<file path="config.mk">
export PLATFORM = ihp-sg13g2
export DESIGN_NAME = noc_arb2_merge
export DESIGN_NICKNAME = d
export VERILOG_FILES = /design/src/rtl/noc_arb2_merge.sv
export SDC_FILE = /design/constraint.sdc
export NUM_CORES = 1
export LEC_CHECK = 0
export BUFFER_PORTS_ARGS = -buffer_cell sg13g2_buf_1
export CORE_ASPECT_RATIO = 0.5
export CORE_MARGIN = 35
export CORE_UTILIZATION = 55
export DETAILED_ROUTE_END_ITERATION = 7
export PLACE_DENSITY = 0.83
export SLEW_MARGIN = 30
export SYNTH_ARGS = -nofsm -noshare
export SYNTH_HDL_FRONTEND = slang
export SYNTH_SLANG_ARGS = --single-unit
</file>
<file path="constraint.sdc">
create_clock -name CLK -period 3.2 [get_ports CLK]
set_input_delay 0.32 -clock CLK [delete_from_list [all_inputs] [get_ports CLK]]
set_output_delay 0.32 -clock CLK [all_outputs]
set_load 0.01 [all_outputs]
</file>
<file path="src/rtl/noc_arb2_merge.sv">
// rtl/noc_arb2_merge.sv - two-input round-robin packet merge with grant tag and counters
// Each packet is announced by its grant tag on S before the flit itself goes out on Out.
module noc_arb2_merge #(
  parameter int W    = 9,
  parameter int CNTW = 16
) (
  input  logic            CLK,
  input  logic            _RESET,
  input  logic [W-1:0]    In0_data,
  input  logic            In0_valid,
  output logic            In0_ready,
  input  logic [W-1:0]    In1_data,
  input  logic            In1_valid,
  output logic            In1_ready,
  output logic            S_data,
  output logic            S_valid,
  input  logic            S_ready,
  output logic [W-1:0]    Out_data,
  output logic            Out_valid,
  input  logic            Out_ready,
  output logic [CNTW-1:0] Cnt0,
  output logic [CNTW-1:0] Cnt1
);

  typedef enum logic [1:0] {IDLE, SEND_S, SEND_D} state_t;

  state_t          state_q;
  logic [W-1:0]    hold_q;
  logic            last_q;
  logic [CNTW-1:0] cnt0_q, cnt1_q;
  logic [CNTW-1:0] cnt0_d, cnt1_d;
  logic            s_valid_q, s_data_q;
  logic            out_valid_q;
  logic [W-1:0]    out_data_q;
  logic            gnt0, gnt1, idle;

  // On contention the input that did not win last time gets the grant.
  always_comb begin
    gnt0   = In0_valid && (!In1_valid || last_q);
    gnt1   = In1_valid && (!In0_valid || !last_q);
    idle   = (state_q == IDLE) && !_RESET;
    cnt0_d = (cnt0_q == {CNTW{1'b1}}) ? cnt0_q : cnt0_q + CNTW'(1);
    cnt1_d = (cnt1_q == {CNTW{1'b1}}) ? cnt1_q : cnt1_q + CNTW'(1);
  end

  assign In0_ready = idle && gnt0;
  assign In1_ready = idle && gnt1;
  assign S_valid   = s_valid_q;
  assign S_data    = s_data_q;
  assign Out_valid = out_valid_q;
  assign Out_data  = out_data_q;
  assign Cnt0      = cnt0_q;
  assign Cnt1      = cnt1_q;

  always_ff @(posedge CLK or posedge _RESET) begin
    if (_RESET) begin
      state_q     <= IDLE;
      hold_q      <= '0;
      last_q      <= 1'b1;
      cnt0_q      <= '0;
      cnt1_q      <= '0;
      s_valid_q   <= 1'b0;
      s_data_q    <= 1'b0;
      out_valid_q <= 1'b0;
      out_data_q  <= '0;
    end else begin
      case (state_q)
        IDLE: begin
          if (In0_ready || In1_ready) begin
            hold_q    <= In1_ready ? In1_data : In0_data;
            last_q    <= In1_ready;
            s_data_q  <= In1_ready;
            s_valid_q <= 1'b1;
            if (In1_ready) cnt1_q <= cnt1_d;
            else           cnt0_q <= cnt0_d;
            state_q   <= SEND_S;
          end
        end
        SEND_S: begin
          if (S_ready) begin
            s_valid_q   <= 1'b0;
            out_valid_q <= 1'b1;
            out_data_q  <= hold_q;
            state_q     <= SEND_D;
          end
        end
        SEND_D: begin
          if (Out_ready) begin
            out_valid_q <= 1'b0;
            state_q     <= IDLE;
          end
        end
        default: begin
          s_valid_q   <= 1'b0;
          out_valid_q <= 1'b0;
          state_q     <= IDLE;
        end
      endcase
    end
  end

endmodule

</file>
==> summary.md, run 1 <==
- **crit start category** flop
- **cells traversed along the worst timing path** nor3_2 > nand3_1 > inv_1 > buf_1 > buf_1
- **H-tree depth** 3
- **number of antenna violations at the first check in global routing** 0
- **Detailed Route Iter0 Violations** 81
- **actual slew at the worst max-slew pin** 0.481 ns
- **worst rel slew slack** 0.808
- **Synth area leaders** sg13g2_dfrbpq_1 57%, sg13g2_mux2_1 14%, sg13g2_a21oi_1 3.4%
- **result of the run** finished clean
- **most used cells in the layout excluding fill and tap cells** 83 x sg13g2_buf_1, 56 x sg13g2_dfrbpq_1, 36 x sg13g2_mux2_1
- **start-to-end type of the worst setup path** flop to output port
- **commonest non-fill, non-tap cell in the layout** sg13g2_buf_1
- **Root Driver** sg13g2_buf_4
- **via count of the first global-routing pass** 2092
- **Max Transition Viols Final** 0
- **Hold WC Path Type** input pin to flop
- **DR WL Metal4** 113 um
- **syn_area_per_cell** 20.3 um2
- **core area** 0.00795 mm2
- **placement row count** 16
- **dominant cell type by count on the critical path** sg13g2_buf_1
- **kind of capture point of the worst setup path** output port
- **setup repair after global routing missed its margin** false
- **data arrival time of the worst path** 1.42 ns
- **clock buffers created by TritonCTS** 9
- **number of antenna repair diodes** 0
- **total I/O pin count** 70
- **Die Area** 0.0275 mm2
- **count of synthesis-stage warnings from yosys** 1
- **max cap viols** 0
- **cells resized by post-CTS repair** 0
- **worst setup skew after layout** 0.00449 ns
- **Min Clock Period, post-route** 1.74 ns
- **detailed-placement wirelength estimate** 8150 um
- **sum of routed wire segments on Metal2** 5820 um
- **largest voltage drop on the vdd net** 3.01 mV
- **Overall Global Routing Usage** 0.0476
- **static leakage power** 0.181 uW
- **share of the synthesized area in the top cell type** 0.573
- **number of buffers inserted to repair setup after CTS** 0
- **area growth from synthesis to layout** 14.6%
- **IO buf count** 69
- **number of synthesized register bits** 56
- **sequential share of the synthesized area** 0.573
- **Detail Route Metal3 WL** 3920 um
- **Avg WL per Cell** 30.4 um
- **width of the die** 202 um
- **antenna violation net count after detailed routing** 0
- **global route total overflow** 0
- **CTS tree** built
- **library cell contributing the largest single delay on the critical path** sg13g2_nand3_1
- **vias per cell** 6.32
- **clock latency reported for the late side of the worst-skew pair** 0.23 ns
- **detailed-route wire length** 9850 um
- **vertical die dimension** 136 um
- **cell area power density** 372 mW/mm2
- **Post-Syn Nets** 260
- **final number of hold-violating endpoints** 0
- **Design Power** 2040 uW
- **routability congestion estimate** 0.510
- **overall via count from detail_route** 2047
- **clock-pin transition on the worst setup and hold timing paths** 0.05 ns
- **Sequential cell area** 0.00274 mm2
- **peak clock frequency supported by timing** 575 MHz
- **area of combinational cells with multiple inputs** 0.00195 mm2
- **maximum fanout along the worst path** 6
- **max-fanout violation count** 0
- **cell type with the highest aggregate area in the netlist** sg13g2_dfrbpq_1
- **CTS sink cnt** 56
- **DRC violation count after routing** 0
- **final cycle utilization of the critical path** 0.543
- **router iterations before antenna repair** 4
- **total standard cell area after synthesis** 0.00479 mm2
- **number of buffers on the longest clock path** 2
- **share of final-layout standard cells stronger than drive strength 1** 0.0432
- **count of hold buffers inserted by post-cts repair** 0
- **setup tns final** 0 ns
- **number of fill cells in the layout** 376
- **wire length of the first global-routing pass** 14800 um
- **required time at the endpoint of the critical path** 2.88 ns
- **pin count of the biggest net entering global routing** 9
- **Well-Tap Cells** 0
- **number of nets in the finished design** 350
- **Worst path max stage delay** 0.28 ns
- **Netlist cell types** 28
- **post-synthesis cell count** 236
- **Initial Utilization** 0.602
- **Setup Viol. Count Final** 0
-- layout make-up --
type / count / area share
clock buffers: 9 / 0.0238
inverters: 12 / 0.0119
flip-flops and latches: 56 / 0.500
repair buffers: 83 / 0.110
multi-input cells: 164 / 0.355
-- flip-flops by register name, summed over array words and instances, names as in the netlist --
| name | flops |
|---|---|
| S_valid | 1 |
| hold_q | 9 |
| last_q | 1 |
| state_q | 2 |
| Cnt0 | 16 |
| S_data | 1 |
| Out_data | 9 |
| Cnt1 | 16 |
| Out_valid | 1 |
-- synth_stat cells --
cell type	number
sg13g2_nor2_1	6
sg13g2_buf_2	2
sg13g2_a22oi_1	1
sg13g2_and3_1	5
sg13g2_a21o_1	3
sg13g2_or2_2	1
sg13g2_inv_1	12
sg13g2_nor3_2	2
sg13g2_nand2_1	17
sg13g2_nand3_1	13
sg13g2_dfrbpq_1	56
sg13g2_and4_1	4
sg13g2_xnor2_1	5
sg13g2_nor3_1	4
sg13g2_nor2b_1	2
sg13g2_buf_1	2
sg13g2_nand4_1	10
sg13g2_mux2_1	36
sg13g2_o21ai_1	7
sg13g2_xor2_1	5
sg13g2_a21oi_1	18
sg13g2_and2_1	9
sg13g2_nor4_2	1
sg13g2_nand3b_1	1
sg13g2_or3_2	1
sg13g2_nand2b_1	6
sg13g2_or2_1	1
sg13g2_nor4_1	6
-- worst max-delay path, delay by kind of cell (launching register included) --
kind	cells	cell delay, ns
buf+inv	3	0.51
simple gates	2	0.44
flops	1	0.24
-- metrics by stage --
stage	cells	hold slack [ns]	instance area (um2)	utilization	setup WS [ns]
floorplan	236	0.294	4790	-	1.69
global placement	315	0.285	5360	0.674	1.61
detailed placement	315	0.286	5360	0.674	1.54
CTS	324	0.258	5490	0.690	1.44
global route	324	0.249	5490	0.690	1.31
finish	324	0.272	5490	0.690	1.46
-- final timing paths --
check | from | endpoint | slack, ns | cells after the start
setup reg to reg | state_q[0] | Cnt0[14] | 1.69 | 5
setup / recovery | state_q[0] | In0_ready | 1.46 | 5
min in group asynchronous | _RESET | last_q | 0.47 | 2
max in group asynchronous | _RESET | Out_data[2] | 2.19 | 4
hold reg to reg | S_valid | S_valid | 0.30 | 2
hold / removal | S_ready | state_q[0] | 0.27 | 2
-- report_power, final --
| part | switching, uW | internal, uW |
|---|---|---|
| sequential | 114 | 1250 |
| combinational | 217 | 222 |
| clock | 139 | 104 |
-- cells by family after synthesis --
family / count (synthesis) / share of synthesized area
buf+inv: 16 / 0.0205
mux: 36 / 0.136
xor+xnor: 10 / 0.0303
simple gates: 89 / 0.182
compound gates: 29 / 0.0576
flops: 56 / 0.573
-- routing by layer --
layer / part of all wire / track usage
Metal3: 0.40 / 0.0686
Metal4: 0.011 / 0
Metal5: 0 / 0
Metal2: 0.59 / 0.130
Power figures use the tool's default switching activity.
==> inputs of run 2 (changes only) <==
--- a/config.mk
+++ b/config.mk
@@ -5,12 +5,13 @@
 export SDC_FILE = /design/constraint.sdc
 export NUM_CORES = 1
 export LEC_CHECK = 0
+export ABC_AREA = 1
 export BUFFER_PORTS_ARGS = -buffer_cell sg13g2_buf_1
 export CORE_ASPECT_RATIO = 0.5
 export CORE_MARGIN = 35
-export CORE_UTILIZATION = 55
+export CORE_UTILIZATION = 54
 export DETAILED_ROUTE_END_ITERATION = 7
-export PLACE_DENSITY = 0.83
+export PLACE_DENSITY = 0.82
 export SLEW_MARGIN = 30
 export SYNTH_ARGS = -nofsm -noshare
 export SYNTH_HDL_FRONTEND = slang
==> constraint.sdc (replaced) <==
create_clock -name CLK -period 1.6 [get_ports CLK]
set_input_delay 0.16 -clock CLK [delete_from_list [all_inputs] [get_ports CLK]]
set_output_delay 0.16 -clock CLK [all_outputs]
set_load 0.01 [all_outputs]
==> summary.md, run 2 <==
- **result of the run** finished clean
- **static leakage power** 0.206 uW
- **number of antenna repair diodes** 0
- **startpoint of the lowest-slack register-to-register path** Cnt0[0]
- **maximum fanout along the worst path** 8
- **Well-Tap Cells** 0
- **Post-Syn Nets** 315
- **Initial Utilization** 0.567
- **worst rel slew slack** 0.902
- **wire length of the first global-routing pass** 14400 um
- **number of placed cells counting well taps** 385
- **CTS sink cnt** 56
- **worst setup skew after layout** 0.00603 ns
- **number of nets in the finished design** 429
- **syn_area_per_cell** 16.8 um2
- **depth of the most critical reg-to-reg path** 11
- **clock latency reported for the late side of the worst-skew pair** 0.23 ns
- **required time at the endpoint of the critical path** 1.69 ns
- **combinational fraction of design power** 0.215
- **routability congestion estimate** 0.482
- **share of the synthesized area in the top cell type** 0.560
- **cell area power density** 656 mW/mm2
- **sequential share of the synthesized area** 0.560
- **Netlist cell types** 23
- **highest metal layer with signal wires** Metal5
- **library cell contributing the largest single delay on the critical path** sg13g2_dfrbpq_2
- **Setup Viol. Count Final** 0
- **actual slew at the worst max-slew pin** 0.246 ns
- **via count of the first global-routing pass** 2153
- **area growth from synthesis to layout** 18.1%
- **crit start category** flop
- **sum of buffers and inverters on the critical path** 1
- **sum of routed wire segments on Metal2** 6040 um
- **DRC violation count after routing** 0
- **clock-pin transition on the worst setup and hold timing paths** 0.05 ns
- **cell type with the highest aggregate area in the netlist** sg13g2_dfrbpq_1
- **Die Area** 0.0281 mm2
- **sequential cell fraction of total power** 0.659
- **Detail Route Metal3 WL** 3420 um
- **cell with the most instances after synthesis** sg13g2_o21ai_1
- **number of fill cells in the layout** 439
- **max cap viols** 0
- **Avg WL per Cell** 24.4 um
- **detailed-placement wirelength estimate** 7990 um
- **vias per cell** 5.44
- **Worst path max stage delay** 0.22 ns
- **clock buffers created by TritonCTS** 9
- **data arrival time of the worst path** 1.62 ns
- **Synth area leaders** sg13g2_dfrbpq_1 56%, sg13g2_o21ai_1 11%, sg13g2_nand2_1 5.9%
- **CTS tree** built
- **H-tree depth** 3
- **Max Transition Viols Final** 0
- **placement row count** 17
- **startpoint of the worst hold path** Out_ready
- **detailed-route wire length** 9820 um
- **max-fanout violation count** 0
- **Worst Hold Depth** 3
- **total I/O pin count** 70
- **clock network power share** 0.126
- **router iterations before antenna repair** 4
- **final cycle utilization of the critical path** 0.956
- **most used cells in the layout excluding fill and tap cells** 104 x sg13g2_buf_1, 60 x sg13g2_o21ai_1, 50 x sg13g2_dfrbpq_1
- **kind of capture point of the worst setup path** flop
- **post-synthesis cell count** 291
- **number of antenna violations at the first check in global routing** 0
- **Detailed Route Iter0 Violations** 133
- **pin count of the biggest net entering global routing** 9
- **count of synthesis-stage warnings from yosys** 1
- **overall via count from detail_route** 2191
- **category of cells accounting for the largest share of critical-path delay** simple AND/OR/NAND/NOR gates
- **Root Driver** sg13g2_buf_4
- **setup repair after global routing missed its margin** true
- **number of synthesized register bits** 56
- **IO buf count** 69
- **start-to-end type of the worst setup path** flop to flop
- **Design Power** 3800 uW
- **number of buffers on the longest clock path** 2
- **antenna violation net count after detailed routing** 0
- **vertical die dimension** 137 um
- **largest voltage drop on the vdd net** 5.86 mV
- **switching share of total power** 0.230
- **Hold WC Path Type** input pin to flop
- **Min Clock Period, post-route** 1.53 ns
- **Worst setup startpoint** Cnt0[0]
- **fin cells** 403
- **internal power** 2920 uW
- **Switching Power** 874 uW
- **Overall Global Routing Usage** 0.0449
- **peak clock frequency supported by timing** 654 MHz
- **width of the die** 205 um
- **final number of hold-violating endpoints** 0
- **dominant cell type by count on the critical path** sg13g2_nor3_2
- **top cells by instance count after synthesis** 60 x sg13g2_o21ai_1, 56 x sg13g2_dfrbpq_1, 40 x sg13g2_nand2_1, 33 x sg13g2_inv_1, 21 x sg13g2_nor2b_1
- **core area** 0.00864 mm2
- **count of hold buffers inserted by post-cts repair** 0
- **DR WL Metal4** 275 um
- **cells traversed along the worst timing path** nand2_2 > nor3_2 > nand4_1 > nor3_2 > nand3_1 > nor3_2 > nand2b_1 > nand2_2 > buf_8 > nand2_1 > o21ai_1
- **total standard cell area after synthesis** 0.00490 mm2
- **total number of cells along the worst setup path** 11
- **global route total overflow** 0
- **share of final-layout standard cells stronger than drive strength 1** 0.0918
- **commonest non-fill, non-tap cell in the layout** sg13g2_buf_1
- **primary flip-flop cell chosen by synthesis mapping** sg13g2_dfrbpq_1
run 2: cell count changes in the layout (fill, tap and decap cells not counted), sizes merged, moves of 7 or more:
cell / change
inv: +22
and2: -7
mux2: -36
xnor2: +12
nand4: -8
nand2: +27
buf: +29
a21oi: -10
o21ai: +53
nor4: -7
nor2b: +19
run 2: metrics by stage:
step                hold WS [ns]  area (um2)   util  setup TNS, ns  setup WS, ns
floorplan                  0.282        4900      -              0       0.00382
global placement           0.275        5510  0.638              0         0.113
detailed placement         0.281        5510  0.638              0        0.0334
CTS                        0.144        5640  0.653              0       0.00192
global route               0.134        5780  0.670         -0.171       -0.0293
finish                     0.152        5780  0.670              0        0.0707
run 2: worst reg2reg max path, stage delays in order (launching register included):
cell             delay (ns)
sg13g2_dfrbpq_2        0.22
sg13g2_nand2_2         0.08
sg13g2_nor3_2          0.09
sg13g2_nand4_1         0.16
sg13g2_nor3_2          0.11
sg13g2_nand3_1         0.17
sg13g2_nor3_2          0.16
sg13g2_nand2b_1        0.10
sg13g2_nand2_2         0.09
sg13g2_buf_8           0.10
sg13g2_nand2_1         0.05
sg13g2_o21ai_1         0.05
run 2: logic make-up (layout without fill, tap and decap cells):
logic type | count (synthesis) | after routing | synth area share
AO/OA/AOI/OAI | 70 | 70 | 0.131
XOR/XNOR | 18 | 18 | 0.0534
buffers and inverters | 43 | 155 | 0.0649
flip-flops | 56 | 56 | 0.560
AND/OR/NAND/NOR | 104 | 104 | 0.191
run 2: layout make-up:
class	count	area (um2)	area share
clock buffers	9	131	0.0226
inverters	34	189	0.0326
multi-input cells	192	1840	0.318
flip-flops and latches	56	2750	0.476
repair buffers	112	871	0.151
run 2: final timing paths:
kind | slack, ns | end
hold reg to reg | 0.29 | Out_data[4]
min in group asynchronous | 0.27 | hold_q[5]
setup reg to reg | 0.07 | Cnt0[9]
setup / recovery | 0.07 | Cnt0[9]
max in group asynchronous | 0.87 | Cnt0[2]
hold / removal | 0.15 | state_q[1]
run 2: power groups by stage:
stage | clock network (uW) | registers [uW] | logic, uW
6_report | 480 | 2500 | 816
5_1_grt | 534 | 2530 | 929
4_1_cts | 496 | 2500 | 781
3_3_place_gp | 0 | 2510 | 762
2_1_floorplan | 0 | 2550 | 478
3_5_place_dp | 0 | 2530 | 774
run 2: layer usage:
layer	track usage	vias up
Metal5	0	-
Metal4	0.00196	3
Metal3	0.0615	43
Metal2	0.122	923
Metal1	-	1222
run 2: timing repair:
action | CTS | global route
setup endpoints to repair | 0 | 25
setup buffers | 0 | 9
resized for setup | 0 | 21
endpoints found under the hold margin | 0 | 0
==> inputs of run 3 (changes only) <==
--- a/config.mk
+++ b/config.mk
@@ -6,12 +6,12 @@
 export NUM_CORES = 1
 export LEC_CHECK = 0
 export ABC_AREA = 1
-export BUFFER_PORTS_ARGS = -buffer_cell sg13g2_buf_1
 export CORE_ASPECT_RATIO = 0.5
 export CORE_MARGIN = 35
-export CORE_UTILIZATION = 54
+export CORE_UTILIZATION = 55
 export DETAILED_ROUTE_END_ITERATION = 7
-export PLACE_DENSITY = 0.82
+export DONT_BUFFER_PORTS = 1
+export PLACE_DENSITY = 0.74
 export SLEW_MARGIN = 30
 export SYNTH_ARGS = -nofsm -noshare
 export SYNTH_HDL_FRONTEND = slang
==> summary.md, run 3 (synthesized netlist as in run 2, its figures left out) <==
- **number of fill cells in the layout** 400
- **data arrival time of the worst path** 1.64 ns
- **setup tns final** 0 ns
- **post-route cell area** 0.00525 mm2
- **number of buffers on the longest clock path** 2
- **maximum fanout along the worst path** 4
- **vias per cell** 5.99
- **result of the run** finished clean
- **Well-Tap Cells** 0
- **Overall Global Routing Usage** 0.0446
- **Hold WC Path Type** input pin to flop
- **detailed-placement wirelength estimate** 7780 um
- **vertical die dimension** 137 um
- **cell area power density** 699 mW/mm2
- **Root Driver** sg13g2_buf_4
- **total I/O pin count** 70
- **CTS tree** built
- **required time at the endpoint of the critical path** 1.72 ns
- **Detailed Route Iter0 Violations** 99
- **worst setup skew after layout** 0.00479 ns
- **clock buffers created by TritonCTS** 9
- **kind of capture point of the worst setup path** flop
- **width of the die** 203 um
- **area growth from synthesis to layout** 7.30%
- **commonest non-fill, non-tap cell in the layout** sg13g2_o21ai_1
- **max-fanout violation count** 0
- **crit start category** flop
- **router iterations before antenna repair** 4
- **wire length of the first global-routing pass** 13800 um
- **worst rel slew slack** 0.892
- **placement row count** 16
- **H-tree depth** 3
- **routability congestion estimate** 0.527
- **number of antenna repair diodes** 0
- **count of hold buffers inserted by post-cts repair** 0
- **DRC violation count after routing** 0
- **Min Clock Period, post-route** 1.52 ns
- **start-to-end type of the worst setup path** flop to flop
- **IO buf count** 0
- **Sequential cell area** 0.00274 mm2
- **most used cells in the layout excluding fill and tap cells** 60 x sg13g2_o21ai_1, 56 x sg13g2_dfrbpq_1, 40 x sg13g2_nand2_1
- **area of combinational cells with multiple inputs** 0.00183 mm2
- **number of nets in the finished design** 363
- **pin count of the biggest net entering global routing** 9
- **clock-pin transition on the worst setup and hold timing paths** 0.05 ns
- **actual slew at the worst max-slew pin** 0.271 ns
- **final cycle utilization of the critical path** 0.952
- **peak clock frequency supported by timing** 656 MHz
- **Max Transition Viols Final** 0
- **share of final-layout standard cells stronger than drive strength 1** 0.0831
- **clock latency reported for the late side of the worst-skew pair** 0.23 ns
- **number of antenna violations at the first check in global routing** 0
- **static leakage power** 0.200 uW
- **Initial Utilization** 0.609
- **final number of hold-violating endpoints** 0
- **overall via count from detail_route** 2020
- **CTS sink cnt** 56
- **DP Area** 0.00507 mm2
- **global route total overflow** 0
- **Avg WL per Cell** 27.9 um
- **core area** 0.00804 mm2
- **via count of the first global-routing pass** 1985
- **Setup Viol. Count Final** 0
- **Die Area** 0.0278 mm2
- **detailed-route wire length** 9400 um
- **largest voltage drop on the vdd net** 4.84 mV
- **antenna violation net count after detailed routing** 0
- **share of the core filled with cells** 0.653
- **max cap viols** 0
## run 3: layer usage
layer	global-route usage	vias up	wire (um)
Metal1	-	1084	-
Metal2	0.112	912	5380
Metal3	0.0716	24	3940
Metal4	0	0	89
Metal5	0	-	0
## run 3: through the flow
step                      setup slack, ns  total power (uW)  cells  hold slack, ns
after floorplan                   0.00382              3030    291           0.282
after global placement              0.144              3190    324           0.295
final                              0.0764              3670    337          0.0781
after CTS                          0.0562              3710    333          0.0684
after detailed placement           0.0795              3220    324           0.298
after global routing              -0.0370              3850    337          0.0675
## run 3: final cells by class
type / instances / area share
timing repair buffer: 46 / 0.0680
sequential: 56 / 0.522
multi-input combinational: 192 / 0.349
inverter: 34 / 0.0356
clock buffer: 9 / 0.0249
## run 3: final timing paths
path                                start         end  slack (ns)  cells past startpoint
worst max register to register    Cnt0[2]    Cnt0[14]        0.08                     10
worst min register to register  hold_q[5]   hold_q[5]        0.31                      2
worst min-delay path              S_ready  state_q[0]        0.08                      3
worst max-delay path              Cnt0[2]    Cnt0[14]        0.08                     10
min in group asynchronous          _RESET    Cnt0[12]        0.18                      2
max in group asynchronous          _RESET    Cnt1[10]        1.01                      3
## run 3: power breakdown
group | switching (uW) | internal, uW
clock | 278 | 208
combinational | 415 | 248
sequential | 155 | 2370
total | 848 | 2820
## run 3: critical path: stages (launching register included)
cell and delay (ns):
sg13g2_dfrbpq_1 0.19, sg13g2_inv_1 0.07, sg13g2_nor3_2 0.11, sg13g2_nand4_1 0.16, sg13g2_nor3_2 0.11, sg13g2_nand3_1 0.16
sg13g2_nor3_2 0.14, sg13g2_buf_2 0.11, sg13g2_nand3_1 0.15, sg13g2_nor3_1 0.14, sg13g2_nor2b_1 0.06
## run 3: timing repair
action	CTS	global route
endpoints found under the setup margin	0	24
setup buffers	0	4
hold endpoints to repair	0	0
resized for setup	0	7
